### config.mk
export PLATFORM = ihp-sg13g2
export DESIGN_NAME = fifo_pop_scheduler
export DESIGN_NICKNAME = d
export VERILOG_FILES = /design/src/rtl/fifo_pop_scheduler.sv
export SDC_FILE = /design/constraint.sdc
export NUM_CORES = 1
export LEC_CHECK = 0
export CORE_UTILIZATION = 40
export CTS_CLUSTER_DIAMETER = 150
export CTS_CLUSTER_SIZE = 7
export DETAILED_ROUTE_END_ITERATION = 10
export DONT_BUFFER_PORTS = 1
export SKIP_CTS_REPAIR_TIMING = 1
export SLEW_MARGIN = 15
export SYNTH_ARGS = -nofsm -noshare
export SYNTH_HDL_FRONTEND = slang
export SYNTH_SLANG_ARGS = --single-unit
### constraint.sdc
create_clock -name clk -period 3.1 [get_ports clk]
set_clock_uncertainty 0.1 [all_clocks]
set_input_delay 0.155 -clock clk [delete_from_list [all_inputs] [get_ports clk]]
set_output_delay 0.155 -clock clk [all_outputs]
set_load 0.02 [all_outputs]
### src/rtl/fifo_pop_scheduler.sv
`default_nettype none
// ============================================================================
//  Module      : fifo_pop_scheduler
//  Description : Turns each qualified arbiter grant into a single one-cycle
//                pop on the granted FIFO, captures that FIFO's word one cycle
//                later, presents it downstream as a one-cycle valid strobe
//                and keeps a per-queue count of forwarded words.
//
//  Ports
//    clk               in   system clock, rising edge
//    rst               in   asynchronous active-high reset
//    enb               in   block enable (gates only the start of a transfer)
//    selector          in   granted queue index from the arbiter
//    selector_enb      in   grant valid
//    buf_empty         in   per-FIFO empty flags
//    fifo_data         in   FIFO output words, queue i at [i*DATA_BITS +: DATA_BITS]
//    down_almost_full  in   downstream backpressure, sampled at transfer start
//    pop               out  one-hot FIFO read strobe
//    data_out          out  forwarded word (registered)
//    valid_out         out  one-cycle strobe marking data_out valid
//    busy              out  high whenever the FSM is not idle
//    pkt_count         out  words forwarded per queue, queue i at [i*COUNT_BITS +: COUNT_BITS]
//
//  Revision    : 1.0  initial release
// ============================================================================
module fifo_pop_scheduler #(
    parameter int QUEUE_QUANTITY = 4,
    parameter int DATA_BITS      = 8,
    parameter int COUNT_BITS     = 8,
    localparam int SEL_BITS      = (QUEUE_QUANTITY > 1) ? $clog2(QUEUE_QUANTITY) : 1
) (
    input  logic                                 clk,
    input  logic                                 rst,
    input  logic                                 enb,
    input  logic [SEL_BITS-1:0]                  selector,
    input  logic                                 selector_enb,
    input  logic [QUEUE_QUANTITY-1:0]            buf_empty,
    input  logic [QUEUE_QUANTITY*DATA_BITS-1:0]  fifo_data,
    input  logic                                 down_almost_full,
    output logic [QUEUE_QUANTITY-1:0]            pop,
    output logic [DATA_BITS-1:0]                 data_out,
    output logic                                 valid_out,
    output logic                                 busy,
    output logic [QUEUE_QUANTITY*COUNT_BITS-1:0] pkt_count
);

    // ------------------------------------------------------------------
    // State encoding
    // ------------------------------------------------------------------
    typedef enum logic [1:0] {
        ST_IDLE    = 2'd0,
        ST_POP     = 2'd1,
        ST_CAPTURE = 2'd2
    } state_t;

    localparam logic [COUNT_BITS-1:0] c_cnt_one = COUNT_BITS'(1);

    state_t                              r_state;
    logic [SEL_BITS-1:0]                 r_sel_q;
    logic [DATA_BITS-1:0]                r_data_out;
    logic                                r_valid_out;
    logic [QUEUE_QUANTITY*COUNT_BITS-1:0] r_pkt_count;

    logic                                w_sel_avail;
    logic                                w_cur_empty;
    logic [DATA_BITS-1:0]                w_cur_data;
    logic                                w_grant;
    logic [QUEUE_QUANTITY-1:0]           w_pop;

    // ------------------------------------------------------------------
    // Grant qualification. The loop only covers real queues, so an
    // out-of-range selector never matches and reads as "no grant"; this
    // also avoids indexing buf_empty past its end.
    // ------------------------------------------------------------------
    always_comb begin
        w_sel_avail = 1'b0;
        for (int i = 0; i < QUEUE_QUANTITY; i++) begin
            if (selector == SEL_BITS'(i)) begin
                w_sel_avail = ~buf_empty[i];
            end
        end
    end

    assign w_grant = enb & selector_enb & ~down_almost_full & w_sel_avail;

    // ------------------------------------------------------------------
    // Views of the queue currently in service
    // ------------------------------------------------------------------
    always_comb begin
        w_cur_empty = 1'b1;
        w_cur_data  = '0;
        for (int i = 0; i < QUEUE_QUANTITY; i++) begin
            if (r_sel_q == SEL_BITS'(i)) begin
                w_cur_empty = buf_empty[i];
                w_cur_data  = fifo_data[i*DATA_BITS +: DATA_BITS];
            end
        end
    end

    // ------------------------------------------------------------------
    // Pop strobe: combinational from the POP state so the FIFO sees the
    // read in the same cycle. Suppressed if the queue drained between the
    // grant and now, so an empty FIFO is never read.
    // ------------------------------------------------------------------
    always_comb begin
        w_pop = '0;
        if (r_state == ST_POP && !w_cur_empty) begin
            for (int i = 0; i < QUEUE_QUANTITY; i++) begin
                if (r_sel_q == SEL_BITS'(i)) begin
                    w_pop[i] = 1'b1;
                end
            end
        end
    end

    // ------------------------------------------------------------------
    // Sequencer. valid_out defaults low every cycle so it can only ever be
    // a single-cycle pulse; enb and down_almost_full only influence the
    // decision to start, never a transfer already in flight.
    // ------------------------------------------------------------------
    always_ff @(posedge clk or posedge rst) begin
        if (rst) begin
            r_state     <= ST_IDLE;
            r_sel_q     <= '0;
            r_data_out  <= '0;
            r_valid_out <= 1'b0;
            r_pkt_count <= '0;
        end else begin
            r_valid_out <= 1'b0;
            case (r_state)
                ST_IDLE: begin
                    if (w_grant) begin
                        r_sel_q <= selector;
                        r_state <= ST_POP;
                    end
                end

                ST_POP: begin
                    // Queue went empty under us: nothing was read, abandon.
                    if (w_cur_empty) begin
                        r_state <= ST_IDLE;
                    end else begin
                        r_state <= ST_CAPTURE;
                    end
                end

                ST_CAPTURE: begin
                    // FIFO word popped last cycle is valid now.
                    r_data_out  <= w_cur_data;
                    r_valid_out <= 1'b1;
                    for (int i = 0; i < QUEUE_QUANTITY; i++) begin
                        if (r_sel_q == SEL_BITS'(i)) begin
                            r_pkt_count[i*COUNT_BITS +: COUNT_BITS] <=
                                r_pkt_count[i*COUNT_BITS +: COUNT_BITS] + c_cnt_one;
                        end
                    end
                    // Back-to-back: the next pop overlaps this capture.
                    if (w_grant) begin
                        r_sel_q <= selector;
                        r_state <= ST_POP;
                    end else begin
                        r_state <= ST_IDLE;
                    end
                end

                default: begin
                    r_state <= ST_IDLE;
                end
            endcase
        end
    end

    // ------------------------------------------------------------------
    // Outputs
    // ------------------------------------------------------------------
    assign pop       = w_pop;
    assign data_out  = r_data_out;
    assign valid_out = r_valid_out;
    assign busy      = (r_state != ST_IDLE);
    assign pkt_count = r_pkt_count;

endmodule
`default_nettype wire

==> results.yml, run 1 <==
cells_and_area:
  drive_gt1_share_pct: 7.330
  area_delta_synth_final_pct: 7.460
  nNetsFinal: 233
  design_area_mm2: 0.004130
  diodes: 0
  fin_util_pct: 44.85
worst_setup_path:
  r2r_slack_ns: 1.76
  reg2reg_depth: 5
  worstSetupPathType: "primary input to flop"
  crit_top_cell: "dlygate4sd3_1"
  cp_max_fo: 2
  r2r-end: "r_sel_q[0]"
  path_buf_inv: 2
  critical-path-top-delay-family: "buffers and inverters"
  slowest_delay_ns: 0.44
  crit_arrival_ns: 1.40
  crit_cells: 5
  end_kind: "flop"
  startpoint_type: "primary input"
  cp_cell_sequence: "dlygate4sd3_1, nand4_1, dlygate4sd3_1, a21oi_1, mux2_1"
  cpMaxStageDelayCell: "dlygate4sd3_1"
  r2r_start: "r_state[0]"
  required_ns: 3.12
timing:
  fmax_ghz: 0.7252
  tns_ns: 0
  worstMarginPinSlew_ns: 0.3672
  worst_slew_margin_rel_pct: 85.35
  whs_ns: 0.02247
  setup_violations: 0
  drv_slew: 0
  min_period_over_period_pct: 44.48
  rsz0062_at_grt: "false"
  finalHoldViolations: 0
  period_minus_slack_ns: 1.379
  drv_fanout: 0
yosys:
  syn-num-nets: 209
  ys_types: 24
  yosys.area.top_type: "dfrbpq_1"
  syn-cell-area_mm2: 0.003843
  ys_warn_count: 1
  synth_top_area_share_pct: 57.37
  synth_area_leaders: "dfrbpq_1 57%, mux4_1 8.9%, xnor2_1 7.9%"
  synth-seq-area-share_pct: 57.37
  synth-main-ff-cell: "dfrbpq_1"
  synth_area_per_cell_um2: 23.15
  synth-seq-cells: 45
  syn-instance-count: 166
grt:
  grt_pass1_vias: 1305
  grt_util_all_layers_pct: 5.694
  grt-ovfl-total: 0
  antenna_found_initial: 0
  grt_pass1_wl_um: 10340
  grt_max_degree: 9
routing:
  wl_metal3_um: 3266
  viasPerCell: 6.822
  metal2Wirelength_um: 3775
  dr.pass1.iters: 4
  drtIter0Drc: 118
  dr_total_vias: 1303
  antenna_left: 0
  drc: 0
  drt-total-wl_um: 7097
  wl_metal4_um: 55
  routedWlPerCell_um: 37.16
hold_path:
  min_path_type: "primary input to asynchronous set/reset pin"
power_and_ir_drop:
  cellPowerDensity_mw_per_mm2: 329.5
  power.internal_w: 0.001095
  p_clk_share_pct: 17.1
  seqPwrFrac_pct: 72.8
  max-vdd-ir-drop_v: 0.002339
  p_comb_share_pct: 10.1
  p_sw_w: 0.0002658
  p_leak_nw: 340.5
  report.power.total_w: 0.001361
  power_switching_share_pct: 19.53
clock_tree:
  path_clk_slew_ns: 0.04
  cts.sinks: 45
  cts_tree: "done"
  numCtsBuffers: 9
  clk_path_buf_depth: 2
  insertion_delay_ns: 0.23
  root_buffer: "buf_4"
  htreeDepth: 3
floorplanning:
  tapCellCount: 0
  ios: 89
  die_h_um: 133.0
  num_rows: 25
  die_w_um: 133.0
  core-area_mm2: 0.009208
  die_area_mm2: 0.01769
  start_util_pct: 41.73
placement:
  portBuffers: 0
  place.gp.congestion: 0.6457
  dp_hpwl_um: 5807
  place_area_mm2: 0.003885
job:
  max_cap_violations: 0
run_status:
  outcome: "finished clean"
## Yosys cell counts (2+ instances only)
library cell  instances
a21oi_1               3
dfrbpq_1             45
inv_1                 5
mux2_1               10
mux4_1                9
nand2_1              19
nand2b_1              4
nand3_1               5
nand4_1               7
nor2_1                5
nor3_1                7
nor4_2                3
o21ai_1               2
or2_1                 2
xnor2_1              21
xor2_1               11
## sequential cells by signal, indices dropped and copies added, names as in the netlist
register / flops
valid_out: 1
data_out: 8
pkt_count: 32
r_sel_q: 2
r_state: 2
## power groups by stage
stage | clock network [W] | registers (W) | logic (W)
3_5_place_dp | 0 | 0.00100 | 0.000134
2_1_floorplan | 0 | 0.000978 | 0.000119
5_1_grt | 0.000263 | 0.00100 | 0.000149
3_3_place_gp | 0 | 0.00100 | 0.000127
4_1_cts | 0.000241 | 0.000994 | 0.000132
6_report | 0.000233 | 0.000990 | 0.000138
## metal layers
layer   share of wire (%)  track usage, %
Metal5                  0               0
Metal3                 46           9.093
Metal2                 53           14.31
Metal4               0.77               0
## worst max-delay path by stage
stage	startpoint	to	slack (ns)
4_1_cts	r_state[0]	pkt_count[31]	1.75
3_5_place_dp	r_state[0]	pkt_count[31]	1.78
5_1_grt	r_state[0]	pkt_count[31]	1.65
3_3_place_gp	r_state[0]	pkt_count[31]	1.86
2_1_floorplan	rst	data_out[0]	1.85
6_report	enb	r_sel_q[0]	1.72
## logic make-up (layout without fill, tap and decap cells)
family          after synthesis  in the layout  synth area share (%)
compound gates                5              5                 1.180
xor+xnor                     32             32                 12.09
buf+inv                       8             33                 1.511
flops                        45             45                 57.37
mux                          19             19                 13.64
simple gates                 57             57                 14.21
## stage by stage
stage | setup WS [ns] | instances
2_1_floorplan | 1.852 | 166
3_3_place_gp | 1.857 | 173
3_5_place_dp | 1.779 | 173
4_1_cts | 1.752 | 185
5_1_grt | 1.649 | 191
6_report | 1.721 | 191
## placed cells by master (no fill, tap or decap)
cell type and count:
inv_1 8, nor3_2 1, nand4_1 7, nand3b_1 1
nor3_1 7, nand3_1 5, mux4_1 9, dfrbpq_1 45
nand2b_2 1, mux2_1 10, o21ai_1 2, nand2_1 19
or2_1 2, and4_1 1, dlygate4sd3_1 6, buf_4 9
xor2_1 11, a21oi_1 3, buf_1 10, nor2_1 5
xnor2_1 21, nor2b_1 1, nor4_2 3, nand2b_1 4
## worst register-to-register path, stage by stage (launching register included)
cell and delay [ns]:
dfrbpq_1 0.20, inv_1 0.06, nand4_1 0.14, dlygate4sd3_1 0.44, a21oi_1 0.11, mux2_1 0.18
## cell type report
cell class,count,area (um^2)
fillers,521,5079
flip-flops and latches,45,2205
multi-input cells,113,1580
repair buffers,16,170.6
clock buffers,9,130.6
inverters,5,27.22
clock inverters,3,16.33
(Power assumes the default switching activity.)
==> inputs of run 2 (changes only) <==
Settings changed: ABC_AREA set to 1.
Clock period 3.1 ns to 1.38 ns, I/O delays scaled along.
==> run 2 against run 1 <==
Sequential power grew 130%. Critical path depth grew 2. Largest power group unchanged. Count of clock-buffer cells in the layout is the same. Worst hold slack gained 0.033 ns. Combinational power grew to 2.8 times the previous value. Power grew 140%. Synthesized area grew 2.1%. Critical endpoint unchanged. Die area grew 1.6%. Synthesized cell count grew 42%. Flip-flop and latch count is the same. Cell count grew 60%. First-iteration DRC count shrank 1.7%.
==> results.yml, run 2 <==
yosys:
  synth_comb_area_leader: "simple AND/OR/NAND/NOR gates"
  synthMuxAreaShare_pct: 0
  netlist_top_cells_count: "45 x dfrbpq_1, 44 x nand2_1, 26 x inv_1"
  syn-instance-count: 235
  yosys.area.top_type: "dfrbpq_1"
  synth-compound-area-share_pct: 7.991
  syn-num-nets: 278
  synth_top_area_share_pct: 56.18
  synth-seq-area-share_pct: 56.18
  synth_area_leaders: "dfrbpq_1 56%, nand2_1 8.1%, xnor2_1 6.3%"
  synth-simple-area-share_pct: 22.33
  synth-main-ff-cell: "dfrbpq_1"
  syn-cell-area_mm2: 0.003925
  synth-xor-area-share_pct: 8.877
  ys_warn_count: 1
  synth_area_per_cell_um2: 16.70
  ys_types: 22
  yosysMostFrequentCell: "dfrbpq_1"
  synth-seq-cells: 45
timing:
  setup_violations: 0
  drv_fanout: 0
  min_period_over_period_pct: 95.75
  fmax_ghz: 0.7568
  finalHoldViolations: 0
  layout_setup_ws_ns: 0.05864
  worst_slew_margin_rel_pct: 85.72
  period_minus_slack_ns: 1.321
  worstMarginPinSlew_ns: 0.3582
  drv_slew: 0
worst_setup_path:
  startpoint_type: "primary input"
  cpMaxStageDelayCell: "dlygate4sd3_1"
  path_buf_inv: 2
  crit_arrival_ns: 1.35
  worstSetupPathType: "primary input to flop"
  reg2reg_depth: 7
  end_kind: "flop"
  slowest_delay_ns: 0.42
  critical-path-top-delay-family: "buffers and inverters"
  crit_cells: 7
  cp_max_fo: 3
  cp_cell_sequence: "dlygate4sd3_1, nand2b_1, a21oi_1, dlygate4sd3_1, nand3_1, nand2_1, nand2_1"
  required_ns: 1.41
clock_tree:
  htreeDepth: 3
  numCtsBuffers: 9
  cts_tree: "done"
  clk_path_buf_depth: 2
  insertion_delay_ns: 0.23
  root_buffer: "buf_4"
  path_clk_slew_ns: 0.05
  cts.sinks: 45
power_and_ir_drop:
  p_comb_share_pct: 12.1
  power.internal_w: 0.002481
  power_switching_share_pct: 23.04
  p_leak_nw: 306.4
  max-vdd-ir-drop_v: 0.004075
  cellPowerDensity_mw_per_mm2: 663.1
  p_sw_w: 0.0007427
  seqPwrFrac_pct: 71.4
  p_clk_share_pct: 16.6
grt:
  antenna_found_initial: 0
  grt_util_all_layers_pct: 5.987
  grt_pass1_vias: 1611
  grt_pass1_wl_um: 11250
  grt_max_degree: 9
  grt-ovfl-total: 0
cells_and_area:
  layout_common_cells: "44 x nand2_1, 43 x dfrbpq_1, 40 x dlygate4sd3_1"
  nNetsFinal: 347
  drive_gt1_share_pct: 8.852
  layout_commonest_cell: "nand2_1"
  area_delta_synth_final_pct: 23.90
  largest_reg_flops: 32
  num-fill-cells: 515
  diodes: 0
  fin_util_pct: 52.29
  instances_no_fill: 305
placement:
  dp_cells: 250
  place_ws_ns: 0.2369
  place.gp.congestion: 0.6035
  dp_hpwl_um: 6056
  portBuffers: 0
routing:
  drc: 0
  antenna_left: 0
  dr.pass1.iters: 4
  dr_total_vias: 1813
  drtIter0Drc: 116
  drt-total-wl_um: 8465
  routedWlPerCell_um: 27.75
  viasPerCell: 5.944
hold_path:
  min_path_type: "primary input to flop"
  hold_depth: 4
floorplanning:
  start_util_pct: 42.20
  die_w_um: 134.1
  die_area_mm2: 0.01797
  ios: 89
  die_h_um: 134.1
  num_rows: 25
  tapCellCount: 0
  core-area_mm2: 0.009299
job:
  max_cap_violations: 0
run_status:
  outcome: "finished clean"
run 2: cell types whose count changed in the layout (fill, tap and decap cells not counted), moves of 7 or more:
cell           previous run  this run
nor2_1                    5        12
nor3_1                    7         0
a22oi_1                   0         8
nor2b_1                   1        13
dlygate4sd3_1             6        40
nand2_1                  19        44
nand3_1                   5        12
mux2_1                   10         0
a21oi_1                   3        25
inv_1                     8        29
mux4_1                    9         0
run 2: stage by stage:
stage          hold slack (ns)    TNS, ns  total power, W  area (um^2)
6_report               0.05565          0        0.003224         4863
5_1_grt                0.05797  -0.008750        0.003377         4863
4_1_cts                -0.1720          0        0.003177         4184
3_5_place_dp           0.08489          0        0.002640         4037
3_3_place_gp           0.08952          0        0.002632         4037
2_1_floorplan          0.07774          0        0.002501         3925
run 2: final timing paths:
kind | to | start | slack, ns
worst min-delay path | r_state[0] | buf_empty[3] | 0.06
min in group asynchronous | pkt_count[15] | rst | 0.37
worst max-delay path | r_sel_q[0] | selector[0] | 0.06
worst min register to register | r_sel_q[1] | r_sel_q[1] | 0.23
worst max register to register | pkt_count[27] | r_state[0] | 0.22
max in group asynchronous | pkt_count[8] | rst | 0.41
run 2: kinds of logic (layout without fill, tap and decap cells):
family	after synthesis	count (layout)
DFF	45	45
and+or+nand+nor	103	103
AOI/OAI and AO/OA	33	33
buffers and inverters	30	100
xor gates and xnor gates	24	24
run 2: metal layers:
metal / vias to the layer above / wire length [um] / GRT usage (%)
Metal5: - / 0 / 0
Metal4: 0 / 511 / 0
Metal3: 62 / 3386 / 9.111
Metal2: 812 / 4567 / 15.59
Metal1: 939 / - / -
run 2: cell type report:
class / count / area [um^2] / area share [%]
Inverter: 28 / 159.7 / 3.284
Timing Repair Buffer: 60 / 809.2 / 16.64
Clock buffer: 9 / 130.6 / 2.687
Sequential cell: 45 / 2208 / 45.41
Multi-Input combinational cell: 160 / 1539 / 31.64
Clock inverter: 3 / 16.33 / 0.3358
run 2: power groups by stage:
stage | Clock, W | Sequential [W] | Combinational (W)
2_1_floorplan | 0 | 0.00228 | 0.000222
3_3_place_gp | 0 | 0.00233 | 0.000306
3_5_place_dp | 0 | 0.00233 | 0.000313
4_1_cts | 0.000555 | 0.00231 | 0.000314
5_1_grt | 0.000613 | 0.00233 | 0.000435
6_report | 0.000535 | 0.00230 | 0.000389
run 2: worst reg2reg max path: stages (launching register included):
cell and delay (ns):
dfrbpq_1 0.21, inv_4 0.04, nand2_2 0.14, nor2_2 0.18, inv_1 0.07, nor3_2 0.12, nand2_1 0.08, xnor2_1 0.09
==> inputs of run 3 (changes only) <==
Settings changed: ABC_AREA 1 to not set.
==> run 3 against run 2 <==
Core utilization is 3.3 points lower. Non-clock buffer count is 18 lower. Setup slack better by 0.043 ns. Flip-flop and latch count stayed put. Wire length is 7.5% lower. Cell count is 29% lower. Power is 3.0% lower. Combinational power is 2% lower. Sequential share of layout area is 3.4 points higher. Fmax is 3.3% higher. Register-to-register slack worse by 0.12 ns. Largest power group unchanged.
==> results.yml, run 3 (same netlist as run 1, synthesis figures left out) <==
timing:
  worstMarginPinSlew_ns: 0.3751
  drv_fanout: 0
  rsz0062_at_grt: "false"
  period_minus_slack_ns: 1.279
  tns_ns: 0
  drv_slew: 0
  finalHoldViolations: 0
  worst_slew_margin_rel_pct: 85.04
  setup_violations: 0
  min_period_over_period_pct: 92.67
  fmax_ghz: 0.7820
clock_tree:
  cts.sinks: 45
  numCtsBuffers: 9
  htreeDepth: 3
  root_buffer: "buf_4"
  cts_tree: "done"
  insertion_delay_ns: 0.23
  path_clk_slew_ns: 0.05
  clk_path_buf_depth: 2
placement:
  place.gp.congestion: 0.6396
  dp_hpwl_um: 6116
  dp_cells: 180
  portBuffers: 0
floorplanning:
  die_area_mm2: 0.01769
  die_w_um: 133.0
  core-area_mm2: 0.009208
  die_h_um: 133.0
  tapCellCount: 0
  start_util_pct: 41.73
  ios: 89
  num_rows: 25
grt:
  antenna_found_initial: 0
  grt_max_degree: 9
  grt_pass1_vias: 1422
  grt-ovfl-total: 0
  grt_pass1_wl_um: 11130
  grt_util_all_layers_pct: 6.103
cells_and_area:
  instances_no_fill: 217
  area_delta_synth_final_pct: 17.42
  drive_gt1_share_pct: 8.295
  num-fill-cells: 505
  fin_util_pct: 49.00
  layout_commonest_cell: "dfrbpq_1"
  nNetsFinal: 259
  largest_reg_flops: 32
  layout_common_cells: "45 x dfrbpq_1, 25 x dlygate4sd3_1, 21 x xnor2_1"
  diodes: 0
routing:
  drt-total-wl_um: 7834
  highest_layer: "Metal4"
  wl_metal3_um: 3322
  metal2Wirelength_um: 4410
  drtIter0Drc: 124
  dr_total_vias: 1399
  routedWlPerCell_um: 36.10
  dr.pass1.iters: 4
  antenna_left: 0
  wl_metal4_um: 100
  drc: 0
  viasPerCell: 6.447
worst_setup_path:
  r2r_slack_ns: 0.10
  cp_cell_sequence: "inv_1, nand4_1, a21oi_1, dlygate4sd3_1, mux2_1"
  worstSetupPathType: "flop to flop"
  required_ns: 1.40
  end_kind: "flop"
  startpoint_type: "flop"
  slowest_delay_ns: 0.41
  cpMaxStageDelayCell: "dlygate4sd3_1"
  crit_arrival_ns: 1.30
  cp_max_fo: 4
job:
  max_cap_violations: 0
run_status:
  outcome: "finished clean"
hold_path:
  min_path_type: "primary input to flop"
power_and_ir_drop:
  p_leak_nw: 321.2
  max-vdd-ir-drop_v: 0.003605
  cellPowerDensity_mw_per_mm2: 693.1
run 3: report_power, final:
part	internal [W]	switching [W]
clock	0.000246	0.000296
combinational	0.000249	0.000133
sequential	0.00200	0.000198
run 3: through the flow:
step	setup slack [ns]	power, W	hold slack (ns)	instance area, um^2
global route	0.01090	0.003242	-0.001036	4512
CTS	0.1183	0.003099	-0.1432	4104
floorplan	0.2176	0.002464	0.09223	3843
detailed placement	0.1307	0.002570	0.1081	3957
finish	0.1012	0.003128	0.01763	4512
global placement	0.2024	0.002558	0.1015	3957
run 3: path summary, 6_finish.rpt:
kind	to	from	cells past startpoint
max	r_sel_q[0]	r_state[0]	5
min	data_out[2]	fifo_data[10]	2
max reg2reg	r_sel_q[0]	r_state[0]	5
min reg2reg	pkt_count[31]	pkt_count[31]	1
max in group asynchronous	valid_out	rst	2
min in group asynchronous	pkt_count[10]	rst	1
run 3: cell type report:
class / instances / area [um^2] / area share, %
multi-input cells: 113 / 1580 / 35.02
flip-flops and latches: 45 / 2205 / 48.85
clock inverters: 3 / 16.33 / 0.3619
clock buffers: 9 / 130.6 / 2.895
repair buffers: 42 / 553.4 / 12.26
inverters: 5 / 27.22 / 0.6031
run 3: metal layers:
metal,vias to the layer above,track usage (%)
Metal1,729,-
Metal3,14,9.133
Metal4,0,0.1335
Metal2,656,16.02
Metal5,-,0
run 3: worst max-delay path: cells and delay by family (launching register included):
family / cells / cell delay, ns
muxes: 1 / 0.16
buffers and inverters: 2 / 0.46
and+or+nand+nor: 1 / 0.13
DFF: 1 / 0.21
AOI/OAI and AO/OA: 1 / 0.10
